$ cat src/rtl/lottery_checker_param.sv
// Positional lottery ticket checker: compares digits against a fixed winning
// number, grades the ticket into a prize tier and counts winners per tier.
module lottery_checker_param #(
  parameter int N_DIGITS = 5,
  parameter int DIGIT_W = 4,
  parameter logic [N_DIGITS*DIGIT_W-1:0] WIN_NUM = 20'h47019,
  parameter int N_TIERS = 2,
  parameter int CNT_W = 5,
  localparam int PRZ_W = $clog2(N_TIERS + 1)
) (
  input  logic                       clk,
  input  logic                       reset,
  input  logic                       game_end,
  input  logic                       digit_valid,
  input  logic [DIGIT_W-1:0]         digit,
  input  logic                       ticket_end,
  output logic [PRZ_W-1:0]           prize,
  output logic                       prize_valid,
  output logic                       ticket_err,
  output logic                       busy,
  output logic [N_TIERS*CNT_W-1:0]   prize_cnt,
  output logic [N_TIERS-1:0]         cnt_sat
);

  localparam int POS_W = $clog2(N_DIGITS + 1);
  localparam logic [POS_W-1:0] POS_MAX = POS_W'(N_DIGITS);

  typedef enum logic [1:0] {
    IDLE    = 2'd0,
    COLLECT = 2'd1,
    EVAL    = 2'd2
  } state_t;

  state_t             state_q, state_d;
  logic [POS_W-1:0]   pos_q, pos_d;
  logic [POS_W-1:0]   match_q, match_d;
  logic               ovf_q, ovf_d;
  logic [PRZ_W-1:0]   prize_q, prize_d;
  logic               err_q, err_d;
  logic [CNT_W-1:0]   cnt_q [N_TIERS];

  logic [DIGIT_W-1:0] win_dig_s [2**POS_W];
  logic [POS_W-1:0]   acc_pos_s;
  logic [POS_W-1:0]   acc_match_s;
  logic               acc_ovf_s;
  logic               eval_err_s;
  logic [PRZ_W-1:0]   eval_prize_s;
  int                 tier_s;
  logic               cnt_inc_s;

  // Winning digits indexed by entry position; the MS digit is entered first.
  for (genvar g = 0; g < 2**POS_W; g++) begin : g_win
    if (g < N_DIGITS) begin : g_real
      assign win_dig_s[g] = WIN_NUM[(N_DIGITS-1-g)*DIGIT_W +: DIGIT_W];
    end else begin : g_pad
      assign win_dig_s[g] = '0;
    end
  end

  // Position/match/overflow after accepting this cycle's digit, so a digit
  // arriving together with ticket_end is graded as part of the ticket.
  always_comb begin
    acc_pos_s   = pos_q;
    acc_match_s = match_q;
    acc_ovf_s   = ovf_q;
    if (digit_valid && (state_q != EVAL)) begin
      if (pos_q == POS_MAX) begin
        acc_ovf_s = 1'b1;
      end else begin
        if (digit == win_dig_s[pos_q]) begin
          acc_match_s = match_q + POS_W'(1);
        end else begin
          acc_match_s = match_q;
        end
        acc_pos_s = pos_q + POS_W'(1);
      end
    end else begin
      acc_ovf_s = ovf_q;
    end
  end

  // Grade the accumulated ticket: tier = N_DIGITS - matches + 1 when in range.
  always_comb begin
    eval_err_s   = (acc_pos_s != POS_MAX) || acc_ovf_s;
    tier_s       = N_DIGITS - int'(acc_match_s) + 1;
    eval_prize_s = '0;
    if (!eval_err_s && (tier_s <= N_TIERS)) begin
      eval_prize_s = PRZ_W'(tier_s);
    end else begin
      eval_prize_s = '0;
    end
  end

  // Next-state logic; game_end outranks ticket_end and digit_valid everywhere.
  always_comb begin
    state_d   = state_q;
    pos_d     = pos_q;
    match_d   = match_q;
    ovf_d     = ovf_q;
    prize_d   = prize_q;
    err_d     = err_q;
    cnt_inc_s = 1'b0;
    case (state_q)
      IDLE, COLLECT: begin
        if (game_end) begin
          state_d = IDLE;
          pos_d   = '0;
          match_d = '0;
          ovf_d   = 1'b0;
          prize_d = '0;
          err_d   = 1'b0;
        end else if (ticket_end) begin
          state_d = EVAL;
          pos_d   = acc_pos_s;
          match_d = acc_match_s;
          ovf_d   = acc_ovf_s;
          prize_d = eval_prize_s;
          err_d   = eval_err_s;
        end else if (digit_valid) begin
          state_d = COLLECT;
          pos_d   = acc_pos_s;
          match_d = acc_match_s;
          ovf_d   = acc_ovf_s;
          if (state_q == IDLE) begin
            prize_d = '0;
            err_d   = 1'b0;
          end else begin
            prize_d = prize_q;
            err_d   = err_q;
          end
        end else begin
          state_d = state_q;
        end
      end
      EVAL: begin
        state_d = IDLE;
        pos_d   = '0;
        match_d = '0;
        ovf_d   = 1'b0;
        if (game_end) begin
          prize_d = '0;
          err_d   = 1'b0;
        end else begin
          cnt_inc_s = !err_q && (prize_q != '0);
        end
      end
      default: begin
        state_d = IDLE;
        pos_d   = '0;
        match_d = '0;
        ovf_d   = 1'b0;
        prize_d = '0;
        err_d   = 1'b0;
      end
    endcase
  end

  // Ticket state and result registers.
  always_ff @(posedge clk or posedge reset) begin
    if (reset) begin
      state_q <= IDLE;
      pos_q   <= '0;
      match_q <= '0;
      ovf_q   <= 1'b0;
      prize_q <= '0;
      err_q   <= 1'b0;
    end else begin
      state_q <= state_d;
      pos_q   <= pos_d;
      match_q <= match_d;
      ovf_q   <= ovf_d;
      prize_q <= prize_d;
      err_q   <= err_d;
    end
  end

  // Per-tier saturating winner counters, committed as EVAL completes.
  always_ff @(posedge clk or posedge reset) begin
    if (reset) begin
      for (int k = 0; k < N_TIERS; k++) begin
        cnt_q[k] <= '0;
      end
    end else begin
      for (int k = 0; k < N_TIERS; k++) begin
        if (cnt_inc_s && (prize_q == PRZ_W'(k + 1)) && (cnt_q[k] != {CNT_W{1'b1}})) begin
          cnt_q[k] <= cnt_q[k] + CNT_W'(1);
        end else begin
          cnt_q[k] <= cnt_q[k];
        end
      end
    end
  end

  for (genvar g = 0; g < N_TIERS; g++) begin : g_cnt
    assign prize_cnt[g*CNT_W +: CNT_W] = cnt_q[g];
    assign cnt_sat[g]                  = &cnt_q[g];
  end

  // A game_end arriving during EVAL cancels the report in that same cycle.
  assign prize_valid = (state_q == EVAL) && !game_end;
  assign prize       = prize_q;
  assign ticket_err  = err_q;
  assign busy        = (state_q == COLLECT);

endmodule

$ cat config.mk
export PLATFORM = asap7
export DESIGN_NAME = lottery_checker_param
export DESIGN_NICKNAME = d
export VERILOG_FILES = /design/src/rtl/lottery_checker_param.sv
export SDC_FILE = /design/constraint.sdc
export NUM_CORES = 1
export LEC_CHECK = 0
export BUFFER_PORTS_ARGS = -buffer_cell BUFx2_ASAP7_75t_R
export CAP_MARGIN = 0
export CORE_MARGIN = 2
export CORE_UTILIZATION = 34
export CORNER = BC
export DETAILED_ROUTE_END_ITERATION = 8
export SETUP_SLACK_MARGIN = 5.0
export SLEW_MARGIN = 10
export SYNTH_ARGS = -nofsm -noshare
export SYNTH_HDL_FRONTEND = slang
export SYNTH_SLANG_ARGS = --single-unit
$ cat constraint.sdc
# times in ps, capacitances in fF
create_clock -name clk -period 514 [get_ports clk]
set_clock_uncertainty 20 [all_clocks]
set_input_delay 51.4 -clock clk [delete_from_list [all_inputs] [get_ports clk]]
set_output_delay 51.4 -clock clk [all_outputs]
set_load 1 [all_outputs]
Yosys cells after proc, flatten, opt, wreduce, memory -nomap -nowiden
Memory sizes are Yosys's and may differ from the RTL's.
Cells that the tools add are included.
Operators by class
  add/sub/neg operators: 6
  magnitude comparators: 2
  equality and inequality tests: 13
  multiplexer cells: 40
  bitwise gates (word level): 1
  reduce and logical (&&, ||, !) cells: 18
Operators with widths (count)
  $mux W3: 13
  $mux W2: 10
  $mux W1: 13
  $add A5 B1 Y5 const B: 2
  $ne A5 B5 Y1 const B: 2
  $reduce_and A5 Y1: 2
  $logic_and A1 B1 Y1: 8
  $mux W4: 2
  $ne A4 B4 Y1 const B: 2
  $add A3 B1 Y3 const B: 2
  $add A4 B2 Y5 const B: 1
  $le A5 B3 Y1 const B: 1
  $eq A2 B1 Y1 const B: 2
  $eq A2 B2 Y1 const B: 2
  $eq A4 B4 Y1: 1
  $ge A4 B4 Y1 const B: 1
  $ne A2 B2 Y1 const B: 2
  $not A3 Y4: 1
  $pmux W2 S2: 1
  $sub A3 B3 Y4 const A: 1
  $eq A3 B3 Y1 const B: 1
  $logic_not A1 Y1: 3
  $ne A3 B3 Y1 const B: 1
  $reduce_and A3 Y1: 1
  5 further kinds: 5
Storage, ports and cells
  flip-flop bits (word level): 22
  memory bits (read-only): 32
  output and inout port bits: 17
  word-level logic and storage cells: 89
  memories: 1
Memory list
  (no name shown): words 8, bits a word 4, read ports 1, clocked after Yosys merged registers in 0, wr ports 0, line 70  | if (digit == win_dig_s[pos_q]) begin

Longest topological paths before layout
Gate-level depths: netlist of the first run.
  depth in word-level cells: 16
  depth in mapped cells: 7

Worst setup path before layout of the first run
OpenSTA, ideal clock, no wires.
  path kind: register to register
  start point: register pos_q[0]
  end point: register match_q[2]
  setup time: 14.6 ps
  arrival time: 188.3 ps
  data required time: 479.4 ps
  setup slack: 291.1 ps
  stages on the path, launching flop included: 8
  clock period less this slack: 222.9 ps
  cell sequence: DFFASRHQNx1 INVx2 BUFx6f OR4x1 AO21x2 OR5x1 XNOR2x1 AND2x2
On the way
  cells in the longest elaborated chain, start to end: 12
  elaborated cells on any way between the ends: 13
  those cells by class: eq/ne: 2; mux: 9; bitwise: 1; memory: 1
Ends and longest elaborated chain
  start, declared: line 35  | logic [POS_W-1:0] pos_q, pos_d;
  start signal, assigned: line 169  | pos_q <= pos_d;
  $not A3 Y4 (not written as such): line 70
  $mem_v2 Z8 W4
  $mux W4 (not written as such) (2 in series): line 70
  $eq A4 B4 Y1: line 70
  $mux W3: line 70
  $mux W3 (*): line 67  | if (pos_q == POS_MAX) begin
  $mux W3 (*): line 66  | if (digit_valid && (state_q != EVAL)) begin
  $mux W3: line 119  | end else if (digit_valid) begin
  $mux W3 (*): line 112  | end else if (ticket_end) begin
  $mux W3 (*): line 105  | if (game_end) begin
  $mux W3 (*): line 103  | case (state_q)
  end signal, assigned: line 170  | match_q <= match_d;
  end, declared: line 36  | logic [POS_W-1:0] match_q, match_d;
Every way passes the cells marked *; elsewhere a longest branch is shown, timed or not. The select of a mux whose other input is x is not followed.
A chain may end at the register's enable or synchronous reset.

Worst setup path after layout of the first run
  start point: register pos_q[1]
  end point: register match_q[2]
Same word-level chain as after synthesis.

==> results of run 1 <==
## placed cells by master (no fill, tap or decap), types with 4 or more instances in the layout
cell type / n
OA211x2: 5
XNOR2x2: 6
OR3x1: 8
TIEHIx1: 22
OR4x1: 5
INVx1: 28
NAND2x1: 4
AND2x2: 11
AND4x1: 5
NOR2x1: 4
AND3x1: 10
DFFASRHQNx1: 22
OA21x2: 8
AO21x1: 4
BUFx2: 28
## state kept, by name, summed over array words and instances (netlist names)
register / flops
prize_cnt: 10
match_q: 3
pos_q: 3
prize: 2
state_q: 2
ovf_q: 1
ticket_err: 1
## power groups by stage
stage	Combinational (mW)	Sequential, mW	Clock, mW
5_1_grt	0.0177	0.0448	0.0384
2_1_floorplan	0.0142	0.0454	0
4_1_cts	0.0167	0.0447	0.0369
3_3_place_gp	0.0167	0.0461	0
6_report	0.0166	0.0446	0.0354
3_5_place_dp	0.0167	0.0461	0
## metrics by stage
stage / hold slack [ps] / std cells / worst slack [ps] / cell area [sq um]
final: 11.0 / 250 / 269 / 24.5
after floorplan: 15.9 / 170 / 291 / 21.2
after detailed placement: 17.2 / 246 / 273 / 24.1
after CTS: 9.64 / 250 / 267 / 24.5
after global routing: 8.14 / 250 / 262 / 24.5
after global placement: 16.8 / 246 / 275 / 24.1
## final cells by class
| class | instances | area share (%) |
|---|---|---|
| multi-input combinational | 93 | 41.0 |
| sequential | 22 | 34.0 |
| timing repair buffer | 25 | 7.43 |
| tap | 54 | 6.42 |
| inverter | 30 | 5.59 |
| tie | 22 | 3.92 |
| clock buffer | 4 | 1.61 |
## worst register-to-register path, stage delays in order, from the launching register on
cell and delay, ps:
DFFASRHQNx1 75, AO21x1 27, AO221x1 24, AO21x2 23, OR5x1 37, XNOR2x1 10, AND2x2 16
## cells by family after synthesis
family | count (synthesis) | synth area share [%]
AND/OR/NAND/NOR | 53 | 24.3
AO/OA/AOI/OAI | 31 | 18.1
XOR/XNOR | 9 | 7.34
other | 1 | 0.216
flip-flops | 22 | 41.2
buffers and inverters | 33 | 8.93
## path summary, 6_finish.rpt
check,cells past startpoint,endpoint,slack (ps)
min in group asynchronous,2,prize_cnt[9],24
worst max register to register,6,match_q[2],269
worst min-delay path,2,ticket_err,11
max in group asynchronous,2,pos_q[1],426
worst max-delay path,6,match_q[2],269
worst min register to register,1,prize_cnt[4],17
## metal layers
metal / part of all wire (%) / global-route usage, % / wire, um / vias to the layer above
M2: 40 / 7.11 / 145 / 757
M5: 2.5 / 0.689 / 9 / 0
M1: - / - / - / 572
M4: 8.2 / 1.63 / 30 / 17
M7: 0 / 0 / 0 / -
M6: 0 / 0 / 0 / 0
M3: 49 / 6.54 / 180 / 57
==> run metrics, run 1 <==
status completed; HPWL after detailed placement 303 um; first-pass GRT wire length 600 um; Final ANT Viol Nets 0; fill count 293; Die ar. 137 sq um; #FFs+latches synth 22; part of the power in registers 46.2%; clk buf depth 2; n_diodes 0; post-cts resize count 0; IO Port Bufs 25; share of layout cells above drive strength 1 34.2%; vias in the first global route 1,273; Multi-input gate area 10.1 sq um; Commonest cells post-synth INVx1, DFFASRHQNx1, AND2x2; Net Sw Power 0.0304 mW; asr flop ratio synth 100%; RSZ-0062 raised after global routing false; Power Total 0.0966 mW; Syn Inst Count 149; PD cells 3940 nW/um^2; wire per inst 1.46 um; Clock Power Share 36.6%; Ports 26; Avg Vias per Cell 5.61; Critical-path top delay cell DFFASRHQNx1; Final period util 47.6%; Crit path arrival time 247 ps; cell taking the most area after synthesis DFFASRHQNx1; count leader, synth INVx1; Hold Crit Start ticket_end; Routability Congestion 0.530; final-report hold violation count 0; CTS sink cnt 22; synth unique cells 29; Seq. cell area 8.34 sq um; chip width 11.7 um; Worst Setup Start Kind flop; Core Rows 27; share of the synthesized area in the top cell type 41.2%; final WL 365 um; Comb power frac 17.2%; worst skew pair latency 35 ps; TritonCTS Buffers 3; pin count of the biggest net entering global routing 23; Max Freq 4080 MHz; post-route setup TNS 0 ps; Die Ht 11.7 um; CTS clock-pin slew for the worst setup and hold paths 26 ps; Buf/Inv on CP 0; Post-CTS Setup Inserts 0; Setup crit end kind flop; Root Buffer BUFx2; Initial Util 36.5%; layout overhead on the synthesized area 21.1%; Hold Buf Count CTS 0; synthesized area per cell 0.136 sq um; crit path max fanout 10; commonest register cell after synthesis DFFASRHQNx1; Util after Layout 44.2%; max incr delay on CP 75 ps; RR Startpoint pos_q[1]; yosys warns 1; core area 55.5 sq um; max cap viols 0; P_leak 13.0 nW; Congestion Overflow GR 0; cell family with most CP delay flip-flops; Worst-Margin Slew 133 ps; largest cells by area after synthesis DFFASRHQNx1, INVx1, AND2x2; CTS tree done; internal power component 0.0662 mW; HP Class in -> reg; DR vias 1,403; 1st-pass router iterations 2; H-Tree Depth 1; Iteration-0 DRC Markers 56; Sw Share 31.5%; post-route minimum period 245 ps; Net count, final 206; VDD IR max 1.28 mV; Cell Chain, Critical Path AO21x1 -> AO221x1 -> AO21x2 -> OR5x1 -> XNOR2x1 -> AND2x2; Worst slew margin 58.6%; register area share after synthesis 41.2%; DRC 0; type of the worst setup path reg -> reg; CP required 516 ps; Critical Path Start pos_q[1]; gr usage total 3.29%; Final setup viols 0; synthesized cell area 20.3 sq um; Slew Limit Fails 0
No activity file was read; power rests on OpenSTA's default activity.
==> inputs of run 2 (changes only) <==
--- a/config.mk
+++ b/config.mk
@@ -5,6 +5,7 @@
 export SDC_FILE = /design/constraint.sdc
 export NUM_CORES = 1
 export LEC_CHECK = 0
+export ABC_AREA = 1
 export BUFFER_PORTS_ARGS = -buffer_cell BUFx2_ASAP7_75t_R
 export CAP_MARGIN = 0
 export CORE_MARGIN = 2
==> constraint.sdc (replaced) <==
# times in ps, capacitances in fF
create_clock -name clk -period 210 [get_ports clk]
set_clock_uncertainty 20 [all_clocks]
set_input_delay 21 -clock clk [delete_from_list [all_inputs] [get_ports clk]]
set_output_delay 21 -clock clk [all_outputs]
set_load 1 [all_outputs]
==> run metrics, run 2 <==
wire per inst 1.36 um (-7.1%); PD cells 9340 nW/um^2 (+140%); 1st-pass router iterations 3 (+1); gr usage total 3.38% (+0.087 points); DR vias 1,468 (+4.6%); M4 Routed Length 20 um (-33%); CP most frequent cell OAI21x1; status completed; CTS clock-pin slew for the worst setup and hold paths 28 ps (+2 ps); max cap viols 0 (unchanged); Largest register FFs 10 (unchanged); Net count, final 241 (+17%); Worst Setup Start Kind flop; Ports 26 (unchanged); synth unique cells 32 (+10%); synthesized area per cell 0.140 sq um (+3.3%); critical path depth 9 (+3); CTS tree done; leading cell type in the layout, fill and taps excluded BUFx2; H-Tree Depth 1 (unchanged); CP required 213 ps (-304 ps); HPWL after detailed placement 328 um (+8.2%); critical path endpoint prize[1]; R2R depth 9 (+3); VDD IR max 2.77 mV (+120%); Iteration-0 DRC Markers 18 (-68%); Final period util 98.9% (+51 points); Avg Vias per Cell 5.08 (-9.5%); cell family with most CP delay simple AND/OR/NAND/NOR gates; Die Ht 12.2 um (+4.1%); pin count of the biggest net entering global routing 23 (unchanged); layout overhead on the synthesized area 27.1%; share of the synthesized area in the top cell type 36.5% (-4.7 points); Reg-to-Reg End prize[1]; DRC 0 (unchanged); Cell Chain, Critical Path BUFx6f -> INVx2 -> NOR3x1 -> NOR2x2 -> NAND2x2 -> NOR3x2 -> AOI21x1 -> OAI21x1 -> OAI21x1; first-pass GRT wire length 663 um (+11%); post-route minimum period 208 ps (-37.3 ps); Worst-Margin Slew 139 ps (+6.79 ps); asr flop ratio synth 100% (unchanged); Final setup viols 0 (unchanged); RSZ-0062 raised after global routing true; Worst slew margin 56.5% (-2.1 points); IO Port Bufs 25 (unchanged); FF-to-FF setup slack 2 ps (-267 ps); # placed instances 271 (+10%); TritonCTS Buffers 3 (unchanged); Buf/Inv on CP 2 (+2); Slew Limit Fails 0 (unchanged); Congestion Overflow GR 0 (unchanged); HP Class in -> async; Final Non-Filler Cells 289 (+16%); #FFs+latches synth 22 (unchanged); register area share after synthesis 36.5% (-4.7 points); Commonest cells post-synth INVx1, DFFASRHQNx1, NOR2x1; worst skew pair latency 36 ps (about the same); final WL 392 um (+7.4%); Final ANT Viol Nets 0 (unchanged); Critical Path Start pos_q[1]; DRT M2 WL 152 um (+4.8%); vias in the first global route 1,470 (+15%); RR Startpoint pos_q[1]; max incr delay on CP 47 ps (-28 ps); Routability Congestion 0.525 (-1.1%); CTS sink cnt 22 (unchanged); Core Rows 29 (+7.4%); synthesized cell area 22.9 sq um (+13%); Root Buffer BUFx2; cell taking the most area after synthesis DFFASRHQNx1; Max Freq 4820 MHz (+18%); Setup crit end kind flop; Crit path arrival time 210 ps (-37 ps); Initial Util 36.1% (-0.42 points); largest cells by area after synthesis DFFASRHQNx1, XOR2x2, NOR2x1; core area 63.4 sq um (+14%); Die ar. 149 sq um (+8.5%); n_diodes 0 (unchanged); count leader, synth INVx1; Power Total 0.272 mW (+180%); M3 Wirelength 204 um (+13%); Syn Inst Count 163 (+9.4%); Critical-path top delay cell DFFASRHQNx1; P_leak 16.6 nW (+28%); type of the worst setup path reg -> reg; crit path max fanout 7 (-3); chip width 12.2 um (+4.1%); share of layout cells above drive strength 1 42.9% (+8.7 points); post-route setup TNS 0 ps (unchanged); clk buf depth 2 (unchanged); commonest register cell after synthesis DFFASRHQNx1; yosys warns 1 (unchanged); final-report hold violation count 0 (unchanged); commonest non-fill, non-tap cells in the layout BUFx2, INVx1, DFFASRHQNx1, TIEHIx1, NOR2x1
==> run 2: changes by cell type after synthesis, sizes merged, moves of 8 or more <==
cell | previous run | this run
NOR3 | 0 | 8
NOR2 | 4 | 19
OR3 | 8 | 0
XNOR2 | 9 | 1
NAND2 | 4 | 17
XOR2 | 0 | 10
==> run 2: worst min path at each step <==
stage	cells after the start	to	from	slack, ps
2_1_floorplan	1	state_q[1]	ticket_end	3
3_3_place_gp	1	prize_cnt[9]	prize_cnt[9]	17
3_5_place_dp	1	prize_cnt[9]	prize_cnt[9]	17
4_1_cts	4	prize_cnt[9]	game_end	4
5_1_grt	4	state_q[0]	digit_valid	4
6_report	3	prize_cnt[3]	reset	3
==> run 2: layout make-up <==
class	count	area, sq um
Fill cell	339	34.4
Multi-Input combinational cell	102	12.1
Sequential cell	22	8.34
Timing Repair Buffer	46	3.85
Inverter	35	1.71
Tap cell	58	1.69
Tie cell	22	0.962
Clock buffer	4	0.394
==> run 2: worst register-to-register path, stage by stage, from the launching register on <==
cell	delay (ps)
DFFASRHQNx1	47
BUFx6f	18
INVx2	7
NOR3x1	13
NOR2x2	15
NAND2x2	19
NOR3x2	20
AOI21x1	15
OAI21x1	12
OAI21x1	10
==> run 2: metrics by stage <==
step	instance area, sq um	util [%]	setup WS (ps)	hold WS [ps]
2_1_floorplan	23.8	-	5.14	3.45
3_3_place_gp	27.4	43.2	4.59	17.3
3_5_place_dp	27.4	43.2	3.64	17.2
4_1_cts	28.9	45.5	1.38	3.54
5_1_grt	29.1	45.8	-7.04	3.78
6_report	29.1	45.8	2.40	3.38
==> run 2: cells by family after synthesis <==
family	share of synthesized area, %
flops	36.5
compound gates	12.5
simple gates	32.7
buf+inv	10.4
xor+xnor	7.78
other cells	0.191
==> run 2: repair_timing <==
action / 4_1_cts / 5_1_grt
setup buffers: 5 / 2
endpoints found under the hold margin: 27 / 0
resized for setup: 0 / 1
pin swaps: 3 / 7
hold buffers: 7 / 0
endpoints found under the setup margin: 4 / 8
==> run 2: power breakdown <==
part / leakage [nW] / total [mW] / switching, mW / internal, mW
Clock: 0.283 / 0.0900 / 0.0490 / 0.0409
Sequential: 2.35 / 0.105 / 0.00245 / 0.102
Combinational: 14.0 / 0.0770 / 0.0452 / 0.0318
Total: 16.6 / 0.272 / 0.0966 / 0.175
==> run 2: routing by layer <==
metal  global-route usage (%)  vias to the layer above  share of wire, %
M7                          0                        -                 0
M6                          0                        0                 0
M2                       6.72                      777                39
M3                       7.51                       56                52
M4                       1.12                       27               5.1
M1                          -                      608                 -
M5                      0.899                        0               3.6
==> inputs of run 3 (changes only) <==
--- a/config.mk
+++ b/config.mk
@@ -5,9 +5,9 @@
 export SDC_FILE = /design/constraint.sdc
 export NUM_CORES = 1
 export LEC_CHECK = 0
-export ABC_AREA = 1
 export BUFFER_PORTS_ARGS = -buffer_cell BUFx2_ASAP7_75t_R
 export CAP_MARGIN = 0
+export CORE_ASPECT_RATIO = 0.9
 export CORE_MARGIN = 2
 export CORE_UTILIZATION = 34
 export CORNER = BC
==> run metrics, run 3 (same netlist as run 1, synthesis figures left out) <==
post-route minimum period 218 ps (+10.2 ps); crit path max fanout 6 (-1); type of the worst setup path reg -> reg; Net count, final 233 (-3.3%); n_diodes 0 (unchanged); Cell Chain, Critical Path BUFx6f -> AO21x1 -> AO221x1 -> AO21x2 -> OR5x1 -> XNOR2x1 -> AND2x2; leading cell type in the layout, fill and taps excluded BUFx2; Worst Setup Start Kind flop; CTS clock-pin slew for the worst setup and hold paths 27 ps (about the same); share of layout cells above drive strength 1 44.4% (+1.5 points); Largest register FFs 10 (unchanged); Max Freq 4590 MHz (-4.7%); HP Class in -> reg; Die ar. 137 sq um (-7.7%); status complete, but fails checks; layout overhead on the synthesized area 33.1%; max cap viols 0 (unchanged); VDD IR max 2.74 mV (-1.1%); DRC 0 (unchanged); Core Rows 26 (-10%); HPWL after detailed placement 315 um (-4.0%); PD cells 8670 nW/um^2 (-7.2%); violated checks negative setup slack; H-Tree Depth 1 (unchanged); core area 56.5 sq um (-11%); P_leak 16.2 nW (-2.4%); final-report hold violation count 0 (unchanged); Final ANT Viol Nets 0 (unchanged); DR vias 1,500 (+2.2%); Avg Vias per Cell 5.45 (+7.4%); Worst slew margin 56.3% (-0.13 points); Root Buffer BUFx2; Power Total 0.234 mW (-14%); 1st-pass router iterations 3 (unchanged); clk buf depth 2 (unchanged); Final setup viols 5 (+5); CP required 215 ps (+2 ps); Die Ht 11.3 um (-7.2%); worst skew pair latency 36 ps (about the same); wire per inst 1.41 um (+3.8%); chip width 12.1 um (-0.55%); TritonCTS Buffers 3 (unchanged); Final period util 104% (+4.8 points); Setup crit end kind flop; first-pass GRT wire length 648 um (-2.3%); Iteration-0 DRC Markers 34 (+16); CTS tree done; CTS sink cnt 22 (unchanged); Congestion Overflow GR 0 (unchanged); Crit path arrival time 223 ps (+13 ps); vias in the first global route 1,412 (-3.9%); Util after Layout 47.7% (+1.9 points); pin count of the biggest net entering global routing 23 (unchanged); RSZ-0062 raised after global routing true; commonest non-fill, non-tap cells in the layout BUFx2, INVx1, DFFASRHQNx1, TIEHIx1, BUFx3; fill count 302 (-11%); gr usage total 3.53% (+0.15 points); Ports 26 (unchanged); IO Port Bufs 25 (unchanged); Worst-Margin Slew 140 ps (+0.425 ps); Final Worst Setup Slack -7.75 ps (-10.2 ps); final WL 387 um (-1.3%); Initial Util 35.9% (-0.21 points); Routability Congestion 0.517 (-1.5%); max incr delay on CP 46 ps (about the same); Slew Limit Fails 0 (unchanged); Critical-path top delay cell DFFASRHQNx1
run 3: where the power goes:
part           switching, mW  total, mW  internal [mW]
sequential           0.00226      0.107          0.105
clock                 0.0506     0.0729         0.0223
combinational         0.0294     0.0535         0.0241
total                 0.0822      0.234          0.151
run 3: worst paths after layout:
check | end | cells past startpoint | startpoint | slack (ps)
setup / recovery | match_q[2] | 7 | pos_q[1] | -8
min in group asynchronous | prize_cnt[9] | 3 | reset | 6
hold reg to reg | prize_cnt[4] | 1 | prize_cnt[4] | 17
setup reg to reg | match_q[2] | 7 | pos_q[1] | -8
max in group asynchronous | ovf_q | 3 | reset | 138
hold / removal | ticket_err | 4 | ticket_end | 4
run 3: per-stage QoR:
step	TNS [ps]	hold slack (ps)	cell area, sq um	instances	setup WS [ps]
2_1_floorplan	-14.3	3.69	21.2	170	-11.3
3_3_place_gp	-11.1	16.7	25.9	262	-4.92
3_5_place_dp	-21.0	17.0	25.9	262	-7.13
4_1_cts	-34.1	3.08	26.8	275	-9.00
5_1_grt	-70.4	2.61	27.0	275	-16.0
6_report	-31.2	4.39	27.0	275	-7.75
run 3: per-layer routing:
metal	vias to the layer above	global-route usage, %	share of wire (%)	wire length (um)
M2	811	7.79	42	162
M7	-	0	0	0
M5	0	0.700	2.3	9
M6	0	0	0	0
M1	626	-	-	-
M4	15	1.63	7.5	29
M3	48	6.97	48	185
run 3: layout make-up:
type | count | area (sq um) | area share (%)
Tie cell | 22 | 0.962 | 3.57
Clock inverter | 1 | 0.0729 | 0.270
Clock buffer | 3 | 0.219 | 0.811
Tap cell | 52 | 1.52 | 5.62
Sequential cell | 22 | 8.34 | 30.9
Inverter | 30 | 1.39 | 5.14
Multi-Input combinational cell | 93 | 10.2 | 37.9
Timing Repair Buffer | 52 | 4.26 | 15.8
run 3: worst max-delay path, delay by kind of cell (launching register included):
kind | cells | cell delay [ps]
simple gates | 2 | 53
xor+xnor | 1 | 10
compound gates | 3 | 59
flops | 1 | 46
buf+inv | 1 | 18
run 3: repair_timing:
item | in CTS | in global routing
setup endpoints to repair | 6 | 8
setup buffers | 2 | 0
hold endpoints to repair | 27 | 0
gates resized for setup | 0 | 3
pin swaps | 7 | 3
hold buffers | 7 | 0
